This run uses the IHP SG13G2 PDK with a modified .lib file. The gates' delay, capacitance and power values were changed, so the results differ from those of the original IHP SG13G2. The other PDK files (.lef, .gds, wire RC) are unchanged.

## config.mk

```make
export PLATFORM = ihp-sg13g2
export DESIGN_NAME = read_multi
export DESIGN_NICKNAME = d
export VERILOG_FILES = /design/src/rtl/read_multi_pkg.sv /design/src/rtl/read_multi_operand_forward.sv /design/src/rtl/read_multi.sv
export SDC_FILE = /design/constraint.sdc
export NUM_CORES = 1
export LEC_CHECK = 0
export ABC_AREA = 0
export BUFFER_PORTS_ARGS = -buffer_cell sg13g2_buf_4
export CORE_ASPECT_RATIO = 0.6
export CORE_UTILIZATION = 31
export CTS_BUF_LIST = sg13g2_buf_4 sg13g2_buf_8 sg13g2_buf_16
export CTS_CLUSTER_DIAMETER = 120
export DETAILED_ROUTE_END_ITERATION = 10
export LIB_FILES = /design/modified/sg13g2_stdcell_typ_1p20V_25C.lib
export PLACE_DENSITY = 0.55
export SLEW_MARGIN = 30
export SYNTH_ARGS = -nofsm -noshare
export SYNTH_HDL_FRONTEND = slang
export SYNTH_SLANG_ARGS = --single-unit
```

## constraint.sdc

```tcl
create_clock -name clock -period 4.65 [get_ports clock]
set_clock_uncertainty 0.05 [all_clocks]
set_input_delay 0.6975 -clock clock [delete_from_list [all_inputs] [get_ports clock]]
set_output_delay 0.6975 -clock clock [all_outputs]
set_load 0.02 [all_outputs]
```

## src/rtl/read_multi_pkg.sv

```systemverilog
// Shared types and constants for the read_multi operand/memory read stage.
package read_multi_pkg;
  localparam int unsigned XLEN_DEF = 32;
  localparam int unsigned NREG_DEF = 16;
  localparam int unsigned CNVZ_W   = 4;
  localparam int unsigned PC_IDX   = NREG_DEF - 1;

  typedef logic [XLEN_DEF-1:0]         regval_t;
  typedef regval_t [NREG_DEF-1:0]      regfile_t;
  typedef logic [$clog2(NREG_DEF)-1:0] regidx_t;

  typedef enum logic [1:0] {
    ST_IDLE     = 2'd0,
    ST_WAIT     = 2'd1,
    ST_CAPTURED = 2'd2
  } read_state_t;
endpackage

```

## src/rtl/read_multi_operand_forward.sv

```systemverilog
// operand_forward: selects one register (index NREG-1 reads the PC) and applies
// priority forwarding where the lowest-index matching port wins.
module operand_forward
  import read_multi_pkg::*;
#(
  parameter int unsigned XLEN = 32,
  parameter int unsigned NREG = 16,
  parameter int unsigned NFWD = 2,
  localparam int unsigned RW  = $clog2(NREG)
) (
  input  logic [NREG*XLEN-1:0] i_registers,
  input  logic [XLEN-1:0]      i_pc,
  input  logic [RW-1:0]        i_src,
  input  logic [NFWD-1:0]      i_fwd_valid,
  input  logic [NFWD*RW-1:0]   i_fwd_reg,
  input  logic [NFWD*XLEN-1:0] i_fwd_value,
  output logic [XLEN-1:0]      o_value
);
  logic w_hit;

  always_comb begin
    o_value = i_registers[i_src*XLEN +: XLEN];
    if (i_src == RW'(NREG - 1)) o_value = i_pc;
    w_hit = 1'b0;
    for (int unsigned j = 0; j < NFWD; j++) begin
      if (!w_hit && i_fwd_valid[j] && (i_fwd_reg[j*RW +: RW] == i_src)) begin
        o_value = i_fwd_value[j*XLEN +: XLEN];
        w_hit   = 1'b1;
      end
    end
  end
endmodule

```

## src/rtl/read_multi.sv

```systemverilog
// read_multi: operand resolve with forwarding, CNVZ predicate, and one outstanding
// memory read with capture buffer and timeout. Optional store snoop: READ_STORE_FORWARD_EN.
module read_multi
  import read_multi_pkg::*;
#(
  parameter int unsigned XLEN         = 32,
  parameter int unsigned NREG         = 16,
  parameter int unsigned NSRC         = 3,
  parameter int unsigned NFWD         = 2,
  parameter int unsigned MEM_WAIT_MAX = 255,
  localparam int unsigned RW          = $clog2(NREG)
) (
  input  logic                 clock,
  input  logic                 reset,
  input  logic [NREG*XLEN-1:0] registers,
  input  logic [CNVZ_W-1:0]    flags,
  input  logic                 in_valid,
  output logic                 in_hold,
  input  logic [XLEN-1:0]      in_pc,
  input  logic [7:0]           in_operation,
  input  logic [NSRC*RW-1:0]   in_src_reg,
  input  logic [XLEN-1:0]      in_adjustment,
  input  logic                 in_is_reading_memory,
  input  logic [CNVZ_W-1:0]    in_cnvz_mask,
  input  logic                 in_is_non_zero_active,
  input  logic [NFWD-1:0]      fwd_valid,
  input  logic [NFWD*RW-1:0]   fwd_reg,
  input  logic [NFWD*XLEN-1:0] fwd_value,
  output logic                 mem_address_enable,
  output logic [XLEN-1:0]      mem_address,
  input  logic                 mem_data_valid,
  input  logic [XLEN-1:0]      mem_data,
  input  logic                 out_hold,
  output logic                 out_valid,
  output logic [XLEN-1:0]      out_pc,
  output logic [7:0]           out_operation,
  output logic [NSRC*XLEN-1:0] out_src_value,
`ifdef READ_STORE_FORWARD_EN
  input  logic                 st_valid,
  input  logic [XLEN-1:0]      st_address,
  input  logic [XLEN-1:0]      st_data,
`endif
  output logic                 out_mem_fault
);
  localparam int unsigned CW = $clog2(MEM_WAIT_MAX + 1);

  read_state_t          r_state;
  logic [CW-1:0]        r_cnt;
  logic [XLEN-1:0]      r_cap;
  logic                 r_valid;
  logic                 r_fault;
  logic [XLEN-1:0]      r_pc;
  logic [7:0]           r_op;
  logic [NSRC*XLEN-1:0] r_src;

  logic [NSRC*XLEN-1:0] w_src;
  logic [NSRC*XLEN-1:0] w_ld_src;
  logic [XLEN-1:0]      w_addr;
  logic [XLEN-1:0]      w_op0;
  logic                 w_active;
  logic                 w_st_hit;
  logic                 w_mem_rd;
  logic                 w_timeout;
  logic                 w_load;
  logic                 w_ld_valid;
  logic                 w_ld_fault;

  for (genvar g = 0; g < NSRC; g++) begin : g_opnd
    operand_forward #(.XLEN(XLEN), .NREG(NREG), .NFWD(NFWD)) u_opnd (
      .i_registers (registers),
      .i_pc        (in_pc),
      .i_src       (in_src_reg[g*RW +: RW]),
      .i_fwd_valid (fwd_valid),
      .i_fwd_reg   (fwd_reg),
      .i_fwd_value (fwd_value),
      .o_value     (w_src[g*XLEN +: XLEN])
    );
  end

  assign w_active = in_valid && (in_is_non_zero_active == |(in_cnvz_mask & flags));
  assign w_addr   = w_src[XLEN-1:0] + in_adjustment;

`ifdef READ_STORE_FORWARD_EN
  assign w_st_hit = in_is_reading_memory && st_valid && (st_address == w_addr);
`else
  assign w_st_hit = 1'b0;
`endif

  assign w_mem_rd  = w_active && in_is_reading_memory && !w_st_hit;
  assign w_timeout = (r_cnt == CW'(MEM_WAIT_MAX));

  assign mem_address        = w_addr;
  assign mem_address_enable = !reset && w_mem_rd && (r_state != ST_CAPTURED);
  assign in_hold            = !reset && in_valid &&
                              (out_hold || (r_state != ST_IDLE) || (w_mem_rd && !mem_data_valid));

  // Output-load decision and operand-0 source per state; the FSM below only tracks state.
  always_comb begin
    w_op0 = in_is_reading_memory ? mem_data : w_src[XLEN-1:0];
`ifdef READ_STORE_FORWARD_EN
    if (w_st_hit) w_op0 = st_data;
`endif
    w_load     = 1'b0;
    w_ld_valid = 1'b1;
    w_ld_fault = 1'b0;
    unique case (r_state)
      ST_IDLE: begin
        w_load     = !out_hold && !(w_mem_rd && !mem_data_valid);
        w_ld_valid = w_active;
      end
      ST_WAIT: begin
        w_load     = !out_hold && (mem_data_valid || w_timeout);
        w_ld_fault = !mem_data_valid;
        w_op0      = mem_data_valid ? mem_data : '0;
      end
      ST_CAPTURED: begin
        w_load = !out_hold;
        w_op0  = r_cap;
      end
      default: ;
    endcase
    w_ld_src            = w_src;
    w_ld_src[XLEN-1:0]  = w_op0;
  end

  always_ff @(posedge clock) begin
    if (reset) begin
      r_state <= ST_IDLE;
      r_cnt   <= '0;
      r_cap   <= '0;
      r_valid <= 1'b0;
      r_fault <= 1'b0;
      r_pc    <= '0;
      r_op    <= '0;
      r_src   <= '0;
    end else begin
      if (w_load) begin
        r_valid <= w_ld_valid;
        r_fault <= w_ld_valid && w_ld_fault;
        if (w_ld_valid) begin
          r_pc  <= in_pc;
          r_op  <= in_operation;
          r_src <= w_ld_src;
        end
      end
      unique case (r_state)
        ST_IDLE: begin
          if (w_mem_rd && !mem_data_valid) begin
            r_state <= ST_WAIT;
            r_cnt   <= '0;
          end
        end
        ST_WAIT: begin
          if (mem_data_valid) begin
            if (out_hold) begin
              r_state <= ST_CAPTURED;
              r_cap   <= mem_data;
            end else begin
              r_state <= ST_IDLE;
            end
          end else if (w_timeout) begin
            if (!out_hold) r_state <= ST_IDLE;
          end else begin
            r_cnt <= r_cnt + 1'b1;
          end
        end
        ST_CAPTURED: if (!out_hold) r_state <= ST_IDLE;
        default: r_state <= ST_IDLE;
      endcase
    end
  end

  assign out_valid     = r_valid;
  assign out_mem_fault = r_fault;
  assign out_pc        = r_pc;
  assign out_operation = r_op;
  assign out_src_value = r_src;
endmodule
```

## ihp-sg13g2_excerpts/config.mk

```make
# Excerpt of ihp-sg13g2/config.mk
# A value set with ?= is a default, which the design's own settings replace.
export DONT_USE_CELLS += \
sg13g2_lgcp_1 \
sg13g2_sighold \
sg13g2_slgcp_1 \
sg13g2_dfrbp_2
export IO_PLACER_V ?= Metal2
export IO_PLACER_H ?= Metal3
export CORE_MARGIN ?= 17.5
export PLACE_DENSITY ?= 0.65
export MIN_ROUTING_LAYER    ?= Metal2
export MAX_ROUTING_LAYER    ?= Metal5
```

## ihp-sg13g2_excerpts/tech.lef

```lef
# Excerpt of ihp-sg13g2/lef/sg13g2_tech.lef
LAYER Metal1
  TYPE ROUTING ;
  DIRECTION HORIZONTAL ;
  PITCH 0.42 ;
  WIDTH 0.16 ;
END Metal1
LAYER Metal2
  TYPE ROUTING ;
  DIRECTION VERTICAL ;
  PITCH 0.48 ;
  WIDTH 0.20 ;
END Metal2
LAYER Metal3
  TYPE ROUTING ;
  DIRECTION HORIZONTAL ;
  PITCH 0.42 ;
  WIDTH 0.20 ;
END Metal3
LAYER Metal4
  TYPE ROUTING ;
  DIRECTION VERTICAL ;
  PITCH 0.48 ;
  WIDTH 0.20 ;
END Metal4
LAYER Metal5
  TYPE ROUTING ;
  DIRECTION HORIZONTAL ;
  PITCH 0.42 ;
  WIDTH 0.20 ;
END Metal5
# Excerpt of ihp-sg13g2/lef/sg13g2_stdcell.lef
SITE CoreSite
  CLASS CORE ;
  SIZE 0.48 BY 3.78 ;
END CoreSite
```

## ihp-sg13g2_excerpts/setRC.tcl

```tcl
# Excerpt of ihp-sg13g2/setRC.tcl
# kohm/um and pF/um, for estimates until the routed wires are extracted.
set_layer_rc -layer Metal2 -resistance 2.53519E-03 -capacitance 1.69121E-04
set_layer_rc -layer Metal3 -resistance 1.54329E-03 -capacitance 1.82832E-04
set_layer_rc -layer Metal4 -resistance 6.31424E-04 -capacitance 1.66454E-04
set_layer_rc -layer Metal5 -resistance 6.84051E-04 -capacitance 8.57431E-05
set_wire_rc -signal -resistance 2.07259E-03 -capacitance 1.73072E-04
set_wire_rc -clock -resistance 2.48603E-03 -capacitance 1.44812E-04
```

## ihp-sg13g2_excerpts/modified/cells.lib

```liberty
/* modified .lib: these are not the original PDK's values */
/* An excerpt, not the whole library; the values are the modified ones that the flow read. Cells:
   for some kinds of gate, the type with the most total area after synthesis of run 1. Some cells of
   the worst setup path after synthesis of run 1 are included. Some of that path's arcs have their
   delay table, with only the index points near the path's slews and loads. Where several tables fit
   an arc's edges, the slowest sets its delay; tables that set no delay on this path are left out.
   The other tables are samples, cut to their first index points. Everything else is left out. */
/* /design/modified/sg13g2_stdcell_typ_1p20V_25C.lib (modified) */
library (sg13g2_stdcell_typ_1p20V_25C) {
  delay_model : table_lookup;
  capacitive_load_unit (1,pf);
  leakage_power_unit : "1pW";
  time_unit : "1ns";
  voltage_unit : "1V";
  input_threshold_pct_fall : 50;
  input_threshold_pct_rise : 50;
  nom_voltage : 1.2;
  output_threshold_pct_fall : 50;
  output_threshold_pct_rise : 50;
  slew_lower_threshold_pct_fall : 20;
  slew_lower_threshold_pct_rise : 20;
  slew_upper_threshold_pct_fall : 80;
  slew_upper_threshold_pct_rise : 80;
  power_lut_template (POWER_7x7ds1) {
    variable_1 : input_transition_time;
    variable_2 : total_output_net_capacitance;
  }
  lu_table_template (TIMING_DELAY_7x7ds1) {
    variable_1 : input_net_transition;
    variable_2 : total_output_net_capacitance;
  }
  power_lut_template (passive_POWER_7x1ds1) {
    variable_1 : input_transition_time;
  }
  cell (sg13g2_a21oi_1) {
    area : 9.072;
    cell_leakage_power : 131.649;
    pin (Y) {
      direction : "output";
      function : "!((A1*A2)+B1)";
    }
    pin (A1) {
      direction : "input";
      capacitance : 0.00283308;
    }
    pin (A2) {
      direction : "input";
      capacitance : 0.00286652;
    }
    pin (B1) {
      direction : "input";
      capacitance : 0.00270559;
    }
  }
  cell (sg13g2_a21oi_2) {
    area : 14.5152;
    pin (Y) {
      direction : "output";
      function : "!((A1*A2)+B1)";
      timing () {
        related_pin : "B1";
        timing_sense : negative_unate;
        timing_type : combinational;
        when : "(A1 * !A2)";
        cell_rise (TIMING_DELAY_7x7ds1) {
          index_1 ("0.0186, 0.0966");
          index_2 ("0.001, 0.0468, 0.078");
          values ( \
            "0.0321594, 0.141758, 0.214186", \
            "0.0528434, 0.169947, 0.242561" \
          );
        }
      }
    }
    pin (A1) {
      direction : "input";
      capacitance : 0.00546426;
    }
    pin (A2) {
      direction : "input";
      capacitance : 0.00571546;
    }
    pin (B1) {
      direction : "input";
      capacitance : 0.0053017;
    }
  }
  cell (sg13g2_and2_1) {
    area : 9.072;
    cell_leakage_power : 155.499;
    pin (X) {
      direction : "output";
      function : "(A*B)";
    }
    pin (A) {
      direction : "input";
      capacitance : 0.00333075;
    }
    pin (B) {
      direction : "input";
      capacitance : 0.00332232;
    }
  }
  cell (sg13g2_and4_1) {
    area : 14.5152;
    pin (X) {
      direction : "output";
      function : "(A*B*C*D)";
      timing () {
        related_pin : "C";
        timing_sense : positive_unate;
        timing_type : combinational;
        cell_rise (TIMING_DELAY_7x7ds1) {
          index_1 ("0.0966, 0.174, 0.3294");
          index_2 ("0.001, 0.0234");
          values ( \
            "0.150866, 0.22769", \
            "0.170716, 0.248596", \
            "0.201969, 0.282754" \
          );
        }
      }
    }
    pin (A) {
      direction : "input";
      capacitance : 0.0031044;
    }
    pin (B) {
      direction : "input";
      capacitance : 0.00326948;
    }
    pin (C) {
      direction : "input";
      capacitance : 0.00326346;
    }
    pin (D) {
      direction : "input";
      capacitance : 0.00327389;
    }
  }
  cell (sg13g2_buf_1) {
    area : 7.2576;
    cell_leakage_power : 92.6663;
    pin (X) {
      direction : "output";
      function : "A";
    }
    pin (A) {
      direction : "input";
      capacitance : 0.0024671;
    }
  }
  cell (sg13g2_buf_4) {
    area : 14.5152;
    pin (X) {
      direction : "output";
      function : "A";
      timing () {
        related_pin : "A";
        timing_sense : positive_unate;
        timing_type : combinational;
        cell_rise (TIMING_DELAY_7x7ds1) {
          index_1 ("0.0186, 0.0966");
          index_2 ("0.001, 0.0936, 0.156");
          values ( \
            "0.0538557, 0.111319, 0.144775", \
            "0.0855471, 0.143909, 0.177192" \
          );
        }
      }
    }
    pin (A) {
      direction : "input";
      capacitance : 0.00403534;
    }
  }
  cell (sg13g2_dfrbpq_1) {
    area : 48.9888;
    cell_leakage_power : 556.462;
    pin (Q) {
      direction : "output";
      function : "IQ";
      timing () {
        related_pin : "CLK";
        timing_sense : non_unate;
        timing_type : rising_edge;
        cell_rise (TIMING_DELAY_7x7ds1) {
          index_1 ("0.0186, 0.0966");
          index_2 ("0.001, 0.0234");
          values ( \
            "0.154749, 0.21934", \
            "0.191944, 0.257105" \
          );
        }
      }
    }
    pin (CLK) {
      direction : "input";
      capacitance : 0.00274198;
      internal_power () {
        rise_power (passive_POWER_7x1ds1) {
          index_1 ("0.0186, 0.0966");
          values ( \
            "0.0128143, 0.0123662" \
          );
        }
      }
    }
    pin (D) {
      direction : "input";
      capacitance : 0.00140542;
    }
    pin (RESET_B) {
      direction : "input";
      capacitance : 0.00503579;
    }
    ff (IQ,IQN) {
      clear : "RESET_B'";
      clocked_on : "CLK";
      next_state : "D";
    }
  }
  cell (sg13g2_inv_1) {
    area : 5.4432;
    cell_leakage_power : 61.7431;
    pin (Y) {
      direction : "output";
      function : "!(A)";
      timing () {
        related_pin : "A";
        timing_sense : negative_unate;
        timing_type : combinational;
        cell_rise (TIMING_DELAY_7x7ds1) {
          index_1 ("0.0186, 0.0966, 0.174");
          index_2 ("0.001, 0.0234, 0.039");
          values ( \
            "0.0129558, 0.053485, 0.0807263", \
            "0.025095, 0.0802488, 0.108575", \
            "0.0311594, 0.101449, 0.133079" \
          );
        }
      }
    }
    pin (A) {
      direction : "input";
      capacitance : 0.00295347;
    }
  }
  cell (sg13g2_mux4_1) {
    area : 38.1024;
    cell_leakage_power : 432.427;
    pin (X) {
      direction : "output";
      function : "(A0*(!S0*!S1))+(A1*(S0*!S1))+(A2*(!S0*S1))+(A3*(S0*S1))";
      timing () {
        related_pin : "A3";
        timing_sense : positive_unate;
        timing_type : combinational;
        cell_fall (TIMING_DELAY_7x7ds1) {
          index_1 ("0.0186, 0.0966");
          index_2 ("0.001, 0.0234, 0.039");
          values ( \
            "0.205975, 0.303109, 0.351158", \
            "0.242674, 0.339638, 0.387997" \
          );
        }
      }
      internal_power () {
        related_pin : "S1";
        rise_power (POWER_7x7ds1) {
          index_1 ("0.0186, 0.0966");
          index_2 ("0.001, 0.0234");
          values ( \
            "0.00847758, 0.00881866", \
            "0.00881205, 0.00922519" \
          );
        }
      }
    }
    pin (A0) {
      direction : "input";
      capacitance : 0.00311629;
    }
    pin (A1) {
      direction : "input";
      capacitance : 0.00309091;
    }
    pin (A2) {
      direction : "input";
      capacitance : 0.00311478;
    }
    pin (A3) {
      direction : "input";
      capacitance : 0.00318395;
    }
    pin (S0) {
      direction : "input";
      capacitance : 0.00923863;
    }
    pin (S1) {
      direction : "input";
      capacitance : 0.00562022;
    }
  }
  cell (sg13g2_nand2_1) {
    area : 7.2576;
    cell_leakage_power : 105.619;
    pin (Y) {
      direction : "output";
      function : "!(A*B)";
      internal_power () {
        related_pin : "B";
        rise_power (POWER_7x7ds1) {
          index_1 ("0.0186, 0.0966");
          index_2 ("0.001, 0.0234");
          values ( \
            "0.00366367, 0.00394077", \
            "0.00337715, 0.0036851" \
          );
        }
      }
    }
    pin (A) {
      direction : "input";
      capacitance : 0.00282821;
    }
    pin (B) {
      direction : "input";
      capacitance : 0.00291856;
    }
  }
  cell (sg13g2_nand3_1) {
    area : 9.072;
    pin (Y) {
      direction : "output";
      function : "!(A*B*C)";
      timing () {
        related_pin : "B";
        timing_sense : negative_unate;
        timing_type : combinational;
        cell_rise (TIMING_DELAY_7x7ds1) {
          index_1 ("0.0186, 0.0966, 0.174");
          index_2 ("0.001, 0.0234, 0.039");
          values ( \
            "0.0209714, 0.0660977, 0.0968596", \
            "0.0405034, 0.0968603, 0.128453", \
            "0.0512125, 0.121698, 0.156601" \
          );
        }
      }
    }
    pin (A) {
      direction : "input";
      capacitance : 0.00282217;
    }
    pin (B) {
      direction : "input";
      capacitance : 0.0029493;
    }
    pin (C) {
      direction : "input";
      capacitance : 0.00291959;
    }
  }
  cell (sg13g2_nor2_1) {
    area : 7.2576;
    cell_leakage_power : 84.582;
    pin (Y) {
      direction : "output";
      function : "!(A+B)";
    }
    pin (A) {
      direction : "input";
      capacitance : 0.00288865;
    }
    pin (B) {
      direction : "input";
      capacitance : 0.00277311;
    }
  }
  cell (sg13g2_nor3_2) {
    area : 16.3296;
    pin (Y) {
      direction : "output";
      function : "!(A+B+C)";
      timing () {
        related_pin : "A";
        timing_sense : negative_unate;
        timing_type : combinational;
        cell_fall (TIMING_DELAY_7x7ds1) {
          index_1 ("0.0186, 0.0966, 0.174");
          index_2 ("0.001, 0.0468");
          values ( \
            "0.0312643, 0.096479", \
            "0.0673701, 0.152644", \
            "0.088483, 0.196254" \
          );
        }
      }
    }
    pin (A) {
      direction : "input";
      capacitance : 0.00547171;
    }
    pin (B) {
      direction : "input";
      capacitance : 0.00546421;
    }
    pin (C) {
      direction : "input";
      capacitance : 0.00529326;
    }
  }
  cell (sg13g2_o21ai_1) {
    area : 9.072;
    cell_leakage_power : 131.706;
    pin (Y) {
      direction : "output";
      function : "!((A1+A2)*B1)";
      timing () {
        related_pin : "A1";
        timing_sense : negative_unate;
        timing_type : combinational;
        cell_rise (TIMING_DELAY_7x7ds1) {
          index_1 ("0.0186, 0.0966, 0.174");
          index_2 ("0.001, 0.0234, 0.039");
          values ( \
            "0.0427786, 0.143121, 0.21183", \
            "0.0610229, 0.16386, 0.23275", \
            "0.0728858, 0.18161, 0.250751" \
          );
        }
      }
    }
    pin (A1) {
      direction : "input";
      capacitance : 0.00441673;
    }
    pin (A2) {
      direction : "input";
      capacitance : 0.00437619;
    }
    pin (B1) {
      direction : "input";
      capacitance : 0.00420462;
    }
  }
  cell (sg13g2_or2_1) {
    area : 9.072;
    cell_leakage_power : 136.725;
    pin (X) {
      direction : "output";
      function : "(A+B)";
    }
    pin (A) {
      direction : "input";
      capacitance : 0.00311063;
    }
    pin (B) {
      direction : "input";
      capacitance : 0.00289437;
    }
  }
  cell (sg13g2_or3_1) {
    area : 12.7008;
    pin (X) {
      direction : "output";
      function : "(A+B+C)";
      timing () {
        related_pin : "B";
        timing_sense : positive_unate;
        timing_type : combinational;
        cell_fall (TIMING_DELAY_7x7ds1) {
          index_1 ("0.0186, 0.0966");
          index_2 ("0.001, 0.0234");
          values ( \
            "0.139637, 0.221372", \
            "0.170336, 0.252364" \
          );
        }
      }
    }
    pin (A) {
      direction : "input";
      capacitance : 0.00326873;
    }
    pin (B) {
      direction : "input";
      capacitance : 0.00318481;
    }
    pin (C) {
      direction : "input";
      capacitance : 0.00302788;
    }
  }
  cell (sg13g2_tiehi) {
    area : 7.2576;
    cell_leakage_power : 68.518;
    pin (L_HI) {
      direction : "output";
      function : "1";
    }
  }
  cell (sg13g2_xnor2_1) {
    area : 14.5152;
    cell_leakage_power : 218.139;
    pin (Y) {
      direction : "output";
      function : "!(A^B)";
      timing () {
        related_pin : "A";
        timing_sense : non_unate;
        timing_type : combinational;
        cell_rise (TIMING_DELAY_7x7ds1) {
          index_1 ("0.0186, 0.0966");
          index_2 ("0.001, 0.0234");
          values ( \
            "0.0527642, 0.180823", \
            "0.0794797, 0.212026" \
          );
        }
      }
    }
    pin (A) {
      direction : "input";
      capacitance : 0.00500339;
    }
    pin (B) {
      direction : "input";
      capacitance : 0.0045286;
    }
  }
}
```

Results with the modified .lib:
# The excerpt's cells in the synthesized netlist of run 1

Instances and area:

| cell type                     | count | area of all instances (um^2) |
|---|---|---|
| mux4_1                        | 276   | 10516.3 |
| dfrbpq_1                      | 180   | 8818.0 |
| nand2_1                       | 456   | 3309.5 |
| a21oi_1                       | 362   | 3284.1 |
| o21ai_1                       | 254   | 2304.3 |
| nor2_1                        | 290   | 2104.7 |
| buf_1                         | 287   | 2082.9 |
| xnor2_1                       | 52    | 754.8 |
| nand3_1                       | 79    | 716.7 |
| and2_1                        | 47    | 426.4 |
| inv_1                         | 71    | 386.5 |
| or2_1                         | 35    | 317.5 |
| buf_4                         | 21    | 304.8 |
| or3_1                         | 9     | 114.3 |
| and4_1                        | 7     | 101.6 |
| nor3_2                        | 3     | 49.0 |
| a21oi_2                       | 3     | 43.5 |
| tiehi                         | 1     | 7.3 |
| types not in the excerpt (20) | 676   | 8629.9 |
| all cells                     | 3109  | 44272.0 |

# Worst setup path after synthesis of run 1, arc by arc

Ideal clock, no wire load.

Path kind: input to output
Arrival at the input port: 0.6975 ns

Arc by arc:

| cell type | pins    | edges        | input transition (ns) | output load (pF) | arc delay (ns) |
|---|---|---|---|---|---|
| buf_4     | A to X  | rise to rise | 0.0000                | 0.0368           | 0.0684 |
| buf_8     | A to X  | rise to rise | 0.0400                | 0.0556           | 0.0666 |
| buf_8     | A to X  | rise to rise | 0.0316                | 0.0619           | 0.0654 |
| buf_16    | A to X  | rise to rise | 0.0336                | 0.0574           | 0.0566 |
| mux2_1    | S to X  | rise to fall | 0.0219                | 0.0031           | 0.1756 |
| mux4_1    | A3 to X | fall to fall | 0.0422                | 0.0028           | 0.2251 |
| nand3_1   | B to Y  | fall to rise | 0.0457                | 0.0059           | 0.0385 |
| nand3_1   | B to Y  | rise to fall | 0.0352                | 0.0032           | 0.0516 |
| and2_1    | B to X  | fall to fall | 0.0390                | 0.0083           | 0.0823 |
| a221oi_1  | B1 to Y | fall to rise | 0.0341                | 0.0085           | 0.1345 |
| and4_1    | C to X  | rise to rise | 0.1396                | 0.0090           | 0.1894 |
| nand3_1   | B to Y  | rise to fall | 0.0576                | 0.0056           | 0.0676 |
| a21oi_2   | A2 to Y | fall to rise | 0.0527                | 0.0182           | 0.0917 |
| nor3_2    | A to Y  | rise to fall | 0.0857                | 0.0112           | 0.0807 |
| nor4_2    | B to Y  | fall to rise | 0.0538                | 0.0152           | 0.2419 |
| a221oi_1  | A2 to Y | rise to fall | 0.2251                | 0.0031           | 0.1083 |
| or3_1     | B to X  | fall to fall | 0.0733                | 0.0039           | 0.1716 |
| buf_4     | A to X  | fall to fall | 0.0406                | 0.0196           | 0.0653 |
| a21oi_2   | B1 to Y | fall to rise | 0.0233                | 0.0085           | 0.0515 |
| nor4_1    | B to Y  | rise to fall | 0.0510                | 0.0055           | 0.0663 |
| nor3_2    | A to Y  | fall to rise | 0.0512                | 0.0182           | 0.1877 |
| a21o_1    | B1 to X | rise to rise | 0.1788                | 0.0031           | 0.0925 |
| nand4_1   | C to Y  | rise to fall | 0.0263                | 0.0200           | 0.1654 |

Data arrival time: 3.2420 ns
Required time: 3.9025 ns
Slack: 0.6605 ns

Results with the modified .lib:
==> results of run 1 <==
[per-layer routing]
layer	GRT usage [%]	routed length (um)	vias to the layer above
Metal4	0.628	9480	44
Metal3	25.6	96400	1038
Metal1	-	-	13900
Metal5	0.0948	595	-
Metal2	32.9	94600	14100
[synth_stat cells (2+ instances only)]
cell,count
and4_1,7
and2_1,47
nor2b_1,42
dfrbpq_1,180
a21oi_1,362
buf_4,21
a22oi_1,79
nor2_1,290
buf_16,2
nand2_1,456
or2_1,35
and3_1,15
nor4_2,2
nand2b_1,80
nand3_1,79
o21ai_1,254
buf_8,19
nor4_1,18
xnor2_1,52
xor2_1,28
nor3_1,113
inv_1,71
nor3_2,3
a21o_1,13
mux2_1,139
nor2_2,4
nand4_1,19
buf_2,26
mux4_1,276
buf_1,287
a221oi_1,65
or3_1,9
a21oi_2,3
nand3b_1,9
[worst max-delay path, cell delays in order]
cell and delay, ps:
buf_4 80, buf_2 110, xnor2_1 160, and2_1 120, buf_1 130, nand2_2 100, buf_1 150, a21oi_1 150
nor2_2 90, xnor2_1 130, and4_1 180, nand3_1 70, a21oi_2 70, buf_8 70, nor3_2 30, buf_2 80
nor4_2 180, a221oi_1 110, or3_2 260, a21oi_2 90, nor4_2 80, nor3_2 150, buf_2 110, a21o_1 70
nand4_1 100, buf_4 90
[worst min path at each step]
stage / from / to / slack [ps]
after floorplan: r_cap[0]$_SDFFE_PP0P_ / r_cap[0]$_SDFFE_PP0P_ / 200
after global placement: r_cap[19]$_SDFFE_PP0P_ / r_cap[19]$_SDFFE_PP0P_ / 210
after detailed placement: r_cap[10]$_SDFFE_PP0P_ / r_cap[10]$_SDFFE_PP0P_ / 210
after CTS: r_cap[10]$_SDFFE_PP0P_ / r_cap[10]$_SDFFE_PP0P_ / 220
after global routing: r_cap[8]$_SDFFE_PP0P_ / r_cap[8]$_SDFFE_PP0P_ / 230
final: r_cap[9]$_SDFFE_PP0P_ / r_cap[9]$_SDFFE_PP0P_ / 210
[cell type report]
cell class / instances / area (um2)
multi-input combinational: 2501 / 32000
tie: 180 / 1310
clock inverter: 12 / 65.3
fill: 8858 / 81000
sequential: 180 / 8820
clock buffer: 49 / 2220
timing repair buffer: 1321 / 16100
inverter: 72 / 394
[power breakdown]
group	internal (mW)	switching, mW
combinational	1.51	1.35
clock	1.80	0.669
sequential	2.57	0.0318
total	5.88	2.05
[stage by stage]
step	total power [mW]	cells	setup TNS [ps]
final	7.94	4315	0
after global routing	8.22	4315	-1.93
after CTS	7.92	4299	0
after detailed placement	5.42	4231	-279
after global placement	5.41	4231	-71.2
after floorplan	4.20	3288	0
[state kept, by name (all words and copies together) (netlist names)]
| name | flops |
|---|---|
| out_src_value | 96 |
| out_pc | 32 |
| out_mem_fault | 1 |
| r_cnt | 8 |
| r_cap | 32 |
| out_valid | 1 |
| r_state | 2 |
| out_operation | 8 |
[timing repair]
action                                  CTS  global route
resized for setup                         3            23
endpoints found under the setup margin    3             6
pin swaps                                 4            17
hold buffers                              0             0
setup buffers                             7            16
endpoints found under the hold margin     0             0
[cells by family after synthesis]
logic type      share of synthesized area, %
flops                                   19.9
other cells                           0.0164
xor+xnor                                2.62
buf+inv                                 8.03
compound gates                          17.2
simple gates                            22.8
mux                                     29.5
[cell usage in the layout (no fill, tap or decap), types with 7 or more instances in the layout]
| cell type | count |
|---|---|
| nor4_2 | 7 |
| mux4_1 | 276 |
| nor3_1 | 111 |
| nand4_1 | 19 |
| and2_1 | 47 |
| buf_4 | 869 |
| a21o_1 | 12 |
| and3_1 | 15 |
| xor2_1 | 28 |
| nor4_1 | 13 |
| or2_1 | 35 |
| o21ai_1 | 254 |
| and4_1 | 7 |
| a21oi_1 | 362 |
| inv_1 | 83 |
| nor2b_1 | 38 |
| tiehi | 180 |
| mux2_1 | 139 |
| dfrbpq_1 | 180 |
| nand2b_1 | 80 |
| a22oi_1 | 79 |
| buf_16 | 49 |
| a221oi_1 | 65 |
| nor2_1 | 289 |
| buf_1 | 405 |
| buf_2 | 42 |
| nand3b_1 | 9 |
| nand2_1 | 455 |
| or3_1 | 8 |
| nand3_1 | 79 |
| xnor2_1 | 52 |
==> results, run 1 <==
- Of all nets on the critical path, the largest fanout is 8.
- The number of maximum-capacitance violations is 0.
- The die extent in y is 328 um.
- The via count of the first global-routing pass is 29700.
- After the first detailed-routing iteration, the DRC count stood at 2228.
- The number of cells on the worst reg-to-reg path is 18.
- The nature of the critical path endpoint is an output pin.
- Setup violations remaining at the end of the flow were counted as 0.
- The synthesized design devotes to its leading area cell type 23.8% of total area.
- The worst setup path is launched from a primary input.
- The maximum number of pins on one net before global-route repair is 17.
- The number of sinks driven by the clock tree is 180.
- STA puts the critical path data required time at 3900 ps.
- The post-route worst setup slack is 227 ps.
- The number of antenna diodes is 0.
- The number of pins with negative max-slew slack in the final report is 0.
- The average via count per standard cell is 6.75.
- The tapcell count is 0.
- OpenSTA, run right after detailed placement, puts the worst setup slack at -111 ps.
- The number of vias after detailed routing is 29100.
- The insertion delay of the later-clocked pin in the worst-skew pair is 220 ps.
- The initial core utilization is 31.2%.
- Derived from the worst setup path, the maximum achievable clock frequency is 0.226 GHz.
- The average detailed-routed wire length per instance is 46.6 um.
- Global routing used 14.7% of the available tracks.
- The checks that failed: fanout limit.
- The cell at the root of the clock tree is buf_16.
- By startpoint and endpoint, the worst setup path is classified as in -> out.
- The total DRC errors in the routed layout is 0.
- Across all hold checks on the routed design, the worst slack comes to 214 ps.
- In this run, synthesis produced a sequential element count of 180.
- Once detail routing completed, the nets flagged for antenna violations numbered 0.
- Once layout is complete, the utilization of the core stands at 42.9%.
- The synthesized area divided by synthesized cell count is 14.2 um2.
- The worst path needs 4420 ps of the cycle, external delays included.
- Across all register-to-register paths, the minimum setup slack is 2030 ps.
- The count of endpoints failing hold in the final timing report is 0.
- After detailed routing, the total wire length is 201000 um.
- The worst hold path passes through 2 cells.
- The biggest area contributor in the post-synthesis netlist is mux4_1.
- For this run, the leading register cell type out of synthesis is dfrbpq_1.
- Once placement finished, the instance area stood at 58200 um2.
- The run finished, with violations left.
- After routing the design area is 60800 um2.
- At the worst endpoint, the arrival time is 3680 ps.
- The H-tree generated during clock tree synthesis spans 5 levels.
- The netlist uses 38 different library cells.
- The congestion estimate from routability-driven global placement came to 0.578.
- The total iterations of the first detailed-routing run is 5.
- The number of cell rows is 77.
- TritonCTS built the clock tree.
- The net count of the finished layout is 5022.
- By area the synthesized netlist is led by mux4_1 (24%), dfrbpq_1 (20%), nand2_1 (7.5%), a21oi_1 (7.4%), mux2_1 (5.7%).
- The wire length of the first global-routing pass is 272000 um.
- The number of antenna violations at the first check in global routing is 0.
- The leakage power summed over all cells is 6250 nW.
- The number of warnings issued by yosys is 1.
- The total power density per cell area is 130 nW/um2.
- The proportion of synthesized chip area in sequential cells is 19.9%.
- The start point of the critical path is in_src_reg[0].
- The synthesized netlist cell count is 3109.
- The capturing instance or port of the critical path is mem_address[31].
- No sink is reached through more buffers than the 3 on the longest clock path.
- Once detailed placement completed, the half-perimeter wirelength came to 177000 um.
- In this run the critical register-to-register path is captured at out_pc[27]$_SDFFE_PP0P_.
- The die outline width is 523 um.
- The area growth from synthesis to layout is 37.4%.
- In this run the cell area of the synthesized design comes to 44300 um2.
- Clock-pin slew was measured on the worst setup and hold paths at 20 ps.
- The start of the worst register-to-register path is r_cnt[0]$_SDFFE_PP0P_.
- The worst supply voltage drop on vdd is 6.83 mV.
- The quantity of I/O buffers inserted on ports is 856.
- The area of the die is 171000 um2.
- After global routing the overflow that remains totals 0.
- The path class of the lowest-slack min-delay path is reg -> reg.
- At the pin with the least slew margin, the transition time is 852 ps.
- The max-fanout violation count is 1.
- The area inside the core boundary is 142000 um2.
- The number of clock buffers added by TritonCTS is 49.
- In this run the count of I/O pins placed on the die edge is 889.
- In the final layout, the share of cells above drive strength 1 is 23.1%.
- The relative max-transition margin is 66.0%.
- The period utilization is 95.1%.
Power figures use the tool's default switching activity.
==> inputs of run 2 (changes only) <==
PLACE_DENSITY = default   (was 0.55)
Results with the modified .lib:
==> run 2 against run 1 <==
Net effect:
- the run still ends with fanout limit unresolved
- global-route usage is essentially flat
- cell count grew 0.76%
- core utilization grew 0.14 points
- sequential share of layout area is essentially flat
- largest power group unchanged
==> results, run 2 (synthesized netlist as in run 1, its figures left out) <==
- The flow ran to the end, but the final reports show violations.
- The checks that failed: fanout limit.
- The average via count per standard cell came to 6.91 (+2.3%).
- The quantity of I/O buffers inserted on ports is 856 (unchanged).
- The clock tree from TritonCTS is done.
- The average detailed-routed wire length per instance is 46.7 um (+0.17%).
- The library cells used most frequently in the layout, excluding fill and tap cells, are buf_4 (865), nand2_1 (455), buf_1 (433).
- The relative max-transition margin is 70.8% (+4.7 points).
- The period utilization was 96.5% (+1.4 points).
- The via count of the first global-routing pass is 29300 (-1.3%).
- The worst supply voltage drop on vdd is 5.98 mV (-12%).
- The pre-CTS setup slack came to -227 ps (-116 ps).
- The initial core utilization came to 31.2% (unchanged).
- The path class of the lowest-slack min-delay path is reg -> reg.
- The number of fill cells is 8820 (-0.43%).
- The core utilization of the finished layout is 43.1% (+0.14 points).
- The remaining global-route overflow is 0 (unchanged).
- The post-route worst setup slack was 164 ps (-63.2 ps).
- In this run the worst setup path terminates at mem_address[12].
- The max-fanout violation count is 1 (unchanged).
- The area taken by flip-flops and latches is 8820 um2 (unchanged).
- The number of cells on the critical path was 41 (+58%).
- The reg-to-reg setup timing slack is 1890 ps (-140 ps).
- The number of top-level pins is 889 (unchanged).
- The most common cell after layout, fill and taps aside is buf_4.
- The flip-flop count of the largest register, all copies and words added came to 96 (unchanged).
- The global-route usage over all layers is 14.7% (+0.030 points).
- The count of final setup violators came to 0 (unchanged).
- The number of pins with negative max-slew slack in the final report was 0 (unchanged).
- The remaining number of nets flagged by the antenna check after routing came to 0 (unchanged).
- The maximum number of pins on one net before global-route repair was 17 (unchanged).
- The kind of cell adding the most delay to the critical path is buffers and inverters.
- The nature of the critical path endpoint is an output pin.
- The buffers plus inverters on the worst setup path came to 34 (+26).
- The clock transition at the registers of the reported paths is 20 ps (about the same).
- The number of maximum-capacitance violations is 0 (unchanged).
- The area of the multi-input gates is 32000 um2 (about the same).
- The post-DP HPWL is 179000 um (+1.1%).
- The cell with the most instances on the worst path is buf_1.
- The arrival time reported for the critical path endpoint is 3740 ps (+60 ps).
- The count of endpoints failing hold in the final timing report came to 0 (unchanged).
- The maximum fanout count along the critical path was 7 (-1).
- The number of buffers created by CTS is 49 (unchanged).
- The first-iteration detailed-routing DRC count came to 2574 (+16%).
- The maximum frequency from static timing analysis is 0.223 GHz (-1.4%).
- The routed wire length on Metal3 is 93000 um (-3.6%).
- The weighted congestion reported at the end of routability-driven placement came to 0.586 (+1.3%).
- The area after detailed placement was 58100 um2 (-0.17%).
- STA classifies the critical path startpoint as a primary input.
- The total DRC errors in the routed layout came to 0 (unchanged).
- The critical path required time is 3900 ps (about the same).
- The slowest stage cell on the critical path is mux4_1.
- The final period demand of the worst path is 4490 ps (+63.2 ps).
- The largest stage delay on the critical path is 280 ps (+20 ps).
- The final instance area is 61100 um2 (+0.34%).
- The die extent in y was 328 um (unchanged).
- The leakage power summed over all cells is 6240 nW (-0.13%).
- The share of cells above drive strength 1 is 23.0% (about the same).
- The area inside the core boundary is 142000 um2 (unchanged).
- The number of antenna violations at the first check in global routing is 0 (unchanged).
- The total iterations of the first detailed-routing run is 5 (unchanged).
- The number of cells on the worst reg-to-reg path is 18 (unchanged).
- The number of antenna diodes is 0 (unchanged).
- The wire length of the first global-routing pass is 272000 um (about the same).
- The number of sinks driven by the clock tree is 180 (unchanged).
- The total power density per cell area came to 131 nW/um2 (about the same).
- The total routed wire length on the Metal2 layer is 96600 um (+2.1%).
- The measured slew at the worst slew-check pin was 733 ps (-118 ps).
- The Metal4 wire length is 12300 um (+30%).
- The largest buffer count on any clock path was 3 (unchanged).
- The number of levels the H-tree was split into is 5 (unchanged).
- The number of cells in the design after placement was 4225 (-0.14%).
- Compared with the post-synthesis result, the final layout area differs by 37.9%.
- The filler-free cell count of the finished design is 4348 (+0.76%).
- The start point of the critical path is in_src_reg[1].
- The number of cell rows was 77 (unchanged).
- In this run the critical register-to-register path is launched from r_cnt[0]$_SDFFE_PP0P_.
- The die outline width was 523 um (unchanged).
- The routed wire length is 203000 um (+0.93%).
- The tree is rooted in a buf_16.
- The worst setup path is of the in -> out kind.
- The number of buffers inserted by hold repair at cts is 0 (unchanged).
- In this run the critical register-to-register path is captured at out_pc[0]$_SDFFE_PP0P_.
- The number of vias after detailed routing is 30000 (+3.1%).
- The insertion delay of the later-clocked pin in the worst-skew pair is 230 ps (about the same).
- The tapcell count is 0 (unchanged).
- The number of nets in the layout came to 5055 (+0.66%).
- The power consumption is 7.97 mW (+0.34%).
- The area of the die was 171000 um2 (unchanged).
run 2: cell count changes in the layout (fill, tap and decap cells not counted), sizes merged:
cell,change
buf,+33
run 2: report_power, final:
part / total [mW] / switching (mW) / internal (mW)
registers: 2.60 / 0.0327 / 2.57
logic: 2.90 / 1.37 / 1.53
clock network: 2.47 / 0.662 / 1.80
run 2: worst min-delay path by stage:
stage | cells after the start | slack [ps] | end | startpoint
2_1_floorplan | 2 | 200 | r_cap[0]$_SDFFE_PP0P_ | r_cap[0]$_SDFFE_PP0P_
3_3_place_gp | 2 | 210 | r_cap[15]$_SDFFE_PP0P_ | r_cap[15]$_SDFFE_PP0P_
3_5_place_dp | 2 | 210 | r_cap[5]$_SDFFE_PP0P_ | r_cap[5]$_SDFFE_PP0P_
4_1_cts | 2 | 220 | r_cap[5]$_SDFFE_PP0P_ | r_cap[5]$_SDFFE_PP0P_
5_1_grt | 2 | 230 | r_cap[7]$_SDFFE_PP0P_ | r_cap[7]$_SDFFE_PP0P_
6_report | 2 | 220 | out_src_value[44]$_SDFFE_PP0P_ | out_src_value[44]$_SDFFE_PP0P_
run 2: timing repair:
| item | in CTS | in global routing |
|---|---|---|
| setup endpoints to repair | 3 | 7 |
| setup buffers | 6 | 56 |
| gates resized for setup | 5 | 31 |
| cloned | 0 | 0 |
| pin swaps | 7 | 22 |
run 2: final cells by class:
cell class | instances | share of cell area [%]
multi-input cells | 2501 | 52.4
repair buffers | 1354 | 26.6
flip-flops and latches | 180 | 14.4
clock buffers | 49 | 3.64
tie cells | 180 | 2.14
inverters | 72 | 0.645
clock inverters | 12 | 0.107
run 2: through the flow:
stage | hold slack (ps) | TNS, ps
floorplan | 202 | 0
global placement | 209 | -410
detailed placement | 213 | -585
CTS | 217 | 0
global route | 227 | -55.7
finish | 216 | 0
run 2: layer usage:
metal   GRT usage (%)  share of wire (%)
Metal2           33.8                 48
Metal3           24.6                 46
Metal4          0.963                6.1
Metal5          0.239               0.54
run 2: worst register-to-register path, stage by stage, from the launching register on:
cell	delay, ps
dfrbpq_1	210
and2_1	130
nand2_1	70
nor2_1	160
and2_1	150
and2_1	120
and2_1	110
nand2_1	80
nand2_1	70
nand2b_1	160
nand2b_1	140
a21oi_1	270
buf_1	210
buf_1	170
buf_1	160
buf_1	130
buf_1	140
nand2_1	60
a21oi_1	60
==> inputs of run 3 (changes only) <==
SYNTH_HIERARCHICAL = 1   (was default)
Results with the modified .lib:
==> run 3 against run 2 <==
Net effect:
- the flow still finishes with violations (fanout limit)
- power is 0.79% lower
- sequential cell count stayed put
- worst setup slack worse by 17 ps
- count of clock-buffer cells in the layout stayed put
- via count is 1.1% higher
- combinational power is 2% lower
- synthesized area is 2.2% higher
- sequential share of layout area is 0.13 points lower
- critical endpoint is now mem_address[31]
- highest routed layer unchanged
==> results, run 3 <==
- Among all flip-flop cells after synthesis, the most frequent one is dfrbpq_1.
- The initial core utilization is 31.6% (+0.33 points).
- The number of levels the H-tree was split into is 5 (unchanged).
- The synthesized design spends more area on one cell type than any other, namely dfrbpq_1.
- The weighted congestion reported at the end of routability-driven placement is 0.579 (-1.3%).
- The synthesized netlist cell count is 3180 (+2.3%).
- The nature of the critical path endpoint is an output pin.
- Leaving out fill and tap cells, the most frequent cells in the layout are buf_4 (867), o21ai_1 (427), buf_1 (424).
- The number of vias after detailed routing was 30400 (+1.1%).
- The remaining global-route overflow was 0 (unchanged).
- The power consumption is 7.90 mW (-0.79%).
- The number of buffers created by CTS is 49 (unchanged).
- The area added between synthesis and finish is 36.2%.
- The total negative slack is 0 ps (unchanged).
- The global-route usage over all layers was 14.5% (-0.22 points).
- The relative max-transition margin is 76.5% (+5.8 points).
- The number of antenna diodes is 0 (unchanged).
- The count of final setup violators came to 0 (unchanged).
- The wire length of the first global-routing pass came to 274000 um (+0.85%).
- The average detailed-routed wire length per instance is 45.9 um (-1.7%).
- The number of top-level pins came to 889 (unchanged).
- The Metal4 capacity usage during global routing is 0.889% (-0.074 points).
- The largest buffer count on any clock path is 3 (unchanged).
- The quantity of I/O buffers inserted on ports came to 859 (+0.35%).
- The max-fanout violation count came to 1 (unchanged).
- The layer flagged by global routing as most heavily used is Metal2.
- The number of maximum-capacitance violations came to 0 (unchanged).
- The routed wire length is 203000 um (about the same).
- The number of pins with negative max-slew slack in the final report came to 0 (unchanged).
- The area inside the core boundary is 143000 um2 (+1.1%).
- The maximum number of pins on one net before global-route repair came to 17 (unchanged).
- The clock transition at the registers of the reported paths is 20 ps (about the same).
- The number of cell rows is 77 (unchanged).
- The post-DP HPWL came to 179000 um (+0.28%).
- The number of nets in the layout is 5129 (+1.5%).
- The flip-flop count of the largest register, all copies and words added was 96 (unchanged).
- The library cell with the highest instance count after synthesis is o21ai_1.
- The synthesized cell area is 45200 um2 (+2.2%).
- The total routed wire length on the Metal2 layer came to 97400 um (+0.85%).
- The share of cells above drive strength 1 came to 21.9% (-1.1 points).
- The number of distinct library cell variants in the gate-level netlist after synthesis came to 37 (-2.6%).
- The maximum fanout count along the critical path is 6 (-1).
- The Metal3 capacity usage during global routing is 24.0% (-0.63 points).
- The routed wire length on Metal3 is 92100 um (-0.96%).
- The setup path with the least slack is of type in -> out.
- The number of fill cells came to 8875 (+0.62%).
- The total DRC errors in the routed layout is 0 (unchanged).
- The fraction of post-synthesis cell area in the top cell type by area is 19.5% (-4.3 points).
- Setup repair after global routing could not meet its margin everywhere.
- The count of endpoints failing hold in the final timing report is 0 (unchanged).
- The proportion of synthesized chip area in sequential cells came to 19.5% (-0.42 points).
- The maximum frequency from static timing analysis is 0.222 GHz (-0.37%).
- The most common cell after layout, fill and taps aside is buf_4.
- The first-iteration detailed-routing DRC count is 2362 (-8.2%).
- By area the synthesized netlist is led by dfrbpq_1 (19%), mux4_1 (19%), mux2_1 (12%), o21ai_1 (8.6%), nand2_1 (6.0%).
- The worst supply voltage drop on vdd is 4.75 mV (-21%).
- The synthesized area divided by synthesized cell count was 14.2 um2 (-0.13%).
- The core utilization of the finished layout is 43.0% (-0.074 points).
- The number of synthesized register bits is 180 (unchanged).
- The insertion delay of the later-clocked pin in the worst-skew pair is 240 ps (about the same).
- The number of warnings issued by yosys came to 6 (+5).
- The arrival time reported for the critical path endpoint came to 3760 ps (+20 ps).
- The die extent in y was 331 um (+0.96%).
- The filler-free cell count of the finished design is 4422 (+1.7%).
- The Metal2 demand-to-capacity share in global routing is 33.8% (about the same).
- The number of antenna violations at the first check in global routing was 0 (unchanged).
- The via count of the first global-routing pass came to 30300 (+3.4%).
- The leakage power summed over all cells is 6340 nW (+1.6%).
- The clock tree from TritonCTS is done.
- The period utilization is 96.8% (+0.36 points).
- STA classifies the critical path startpoint as a primary input.
- The number of sinks driven by the clock tree is 180 (unchanged).
- The die outline width was 528 um (+1.0%).
- After synthesis, the most frequently instantiated cells are o21ai_1 (427), nand2_1 (377), mux2_1 (287), a21oi_1 (270), nor2_1 (232).
- The worst hold margin came to 216 ps (-0.390 ps).
- The remaining number of nets flagged by the antenna check after routing is 0 (unchanged).
- The critical path required time came to 3900 ps (about the same).
- The Metal4 wire length was 12100 um (-1.5%).
- The final period demand of the worst path is 4500 ps (+16.5 ps).
- The measured slew at the worst slew-check pin was 588 ps (-145 ps).
- The path class of the lowest-slack min-delay path is reg -> reg.
- The total power density per cell area is 128 nW/um2 (-1.7%).
- The tapcell count is 0 (unchanged).
- The cell at the root of the clock tree is buf_16.
- The final reports fail on fanout limit.
- The total iterations of the first detailed-routing run is 7 (+2).
- The average via count per standard cell is 6.87 (-0.57%).
- The flow ran to the end, but the final reports show violations.
- The area of the die is 175000 um2 (+2.0%).
- The number of cells in the design after placement is 4346 (+2.9%).
-- run 3: through the flow --
step	area, um2	setup slack [ps]
finish	61600	147
global placement	59100	116
global route	61600	-37.7
CTS	61500	64.5
floorplan	46500	1020
detailed placement	59100	-7.30
-- run 3: report_power, final --
| group | switching (mW) | internal (mW) |
|---|---|---|
| clock network | 0.665 | 1.80 |
| logic | 1.35 | 1.50 |
| registers | 0.0276 | 2.55 |
-- run 3: area by class of cell --
class / count / area (um2) / share of cell area [%]
clock buffers: 49 / 2220 / 3.61
clock inverters: 12 / 65.3 / 0.106
inverters: 123 / 670 / 1.09
tie cells: 180 / 1310 / 2.12
multi-input cells: 2553 / 32500 / 52.7
repair buffers: 1325 / 16000 / 26.0
flip-flops and latches: 180 / 8820 / 14.3
-- run 3: layer usage --
metal	share of wire (%)	vias to the layer above
Metal4	6.0	85
Metal5	0.59	-
Metal1	-	14200
Metal2	48	14600
Metal3	45	1512
-- run 3: final timing paths --
kind / start / cells past startpoint / slack, ps / endpoint
max: in_src_reg[2] / 22 / 150 / mem_address[31]
min: r_cap[28]$_SDFFE_PP0P_ / 2 / 220 / r_cap[28]$_SDFFE_PP0P_
max reg2reg: r_cnt[0]$_SDFFE_PP0P_ / 18 / 2140 / out_src_value[48]$_SDFFE_PP0P_
min reg2reg: r_cap[28]$_SDFFE_PP0P_ / 2 / 220 / r_cap[28]$_SDFFE_PP0P_
-- run 3: worst max-delay path, cell delays in order --
cell	delay [ps]
buf_4	80
buf_2	150
mux4_1	330
mux2_1	220
o21ai_1	90
o21ai_1	170
xnor2_1	210
nor4_2	140
a221oi_1	200
nand4_1	120
o21ai_1	80
nand2_2	80
a221oi_1	210
o21ai_1	160
a221oi_1	160
buf_2	90
o21ai_1	80
a22oi_1	100
nor4_2	70
nor3_2	100
xnor2_1	120
buf_4	100
-- run 3: cells by family after synthesis --
family	count (synthesis)	synth area share, %
DFF	180	19.5
xor gates and xnor gates	88	2.82
buffers and inverters	446	8.70
and+or+nand+nor	1081	19.8
other	1	0.0160
muxes	513	30.6
AOI/OAI and AO/OA	871	18.7
-- run 3: what timing repair did --
item                                    CTS  global route
pin swaps                                 1            10
endpoints found under the setup margin    1             6
gates resized for setup                   0             3
hold buffers                              0             0
setup buffers                             2            13
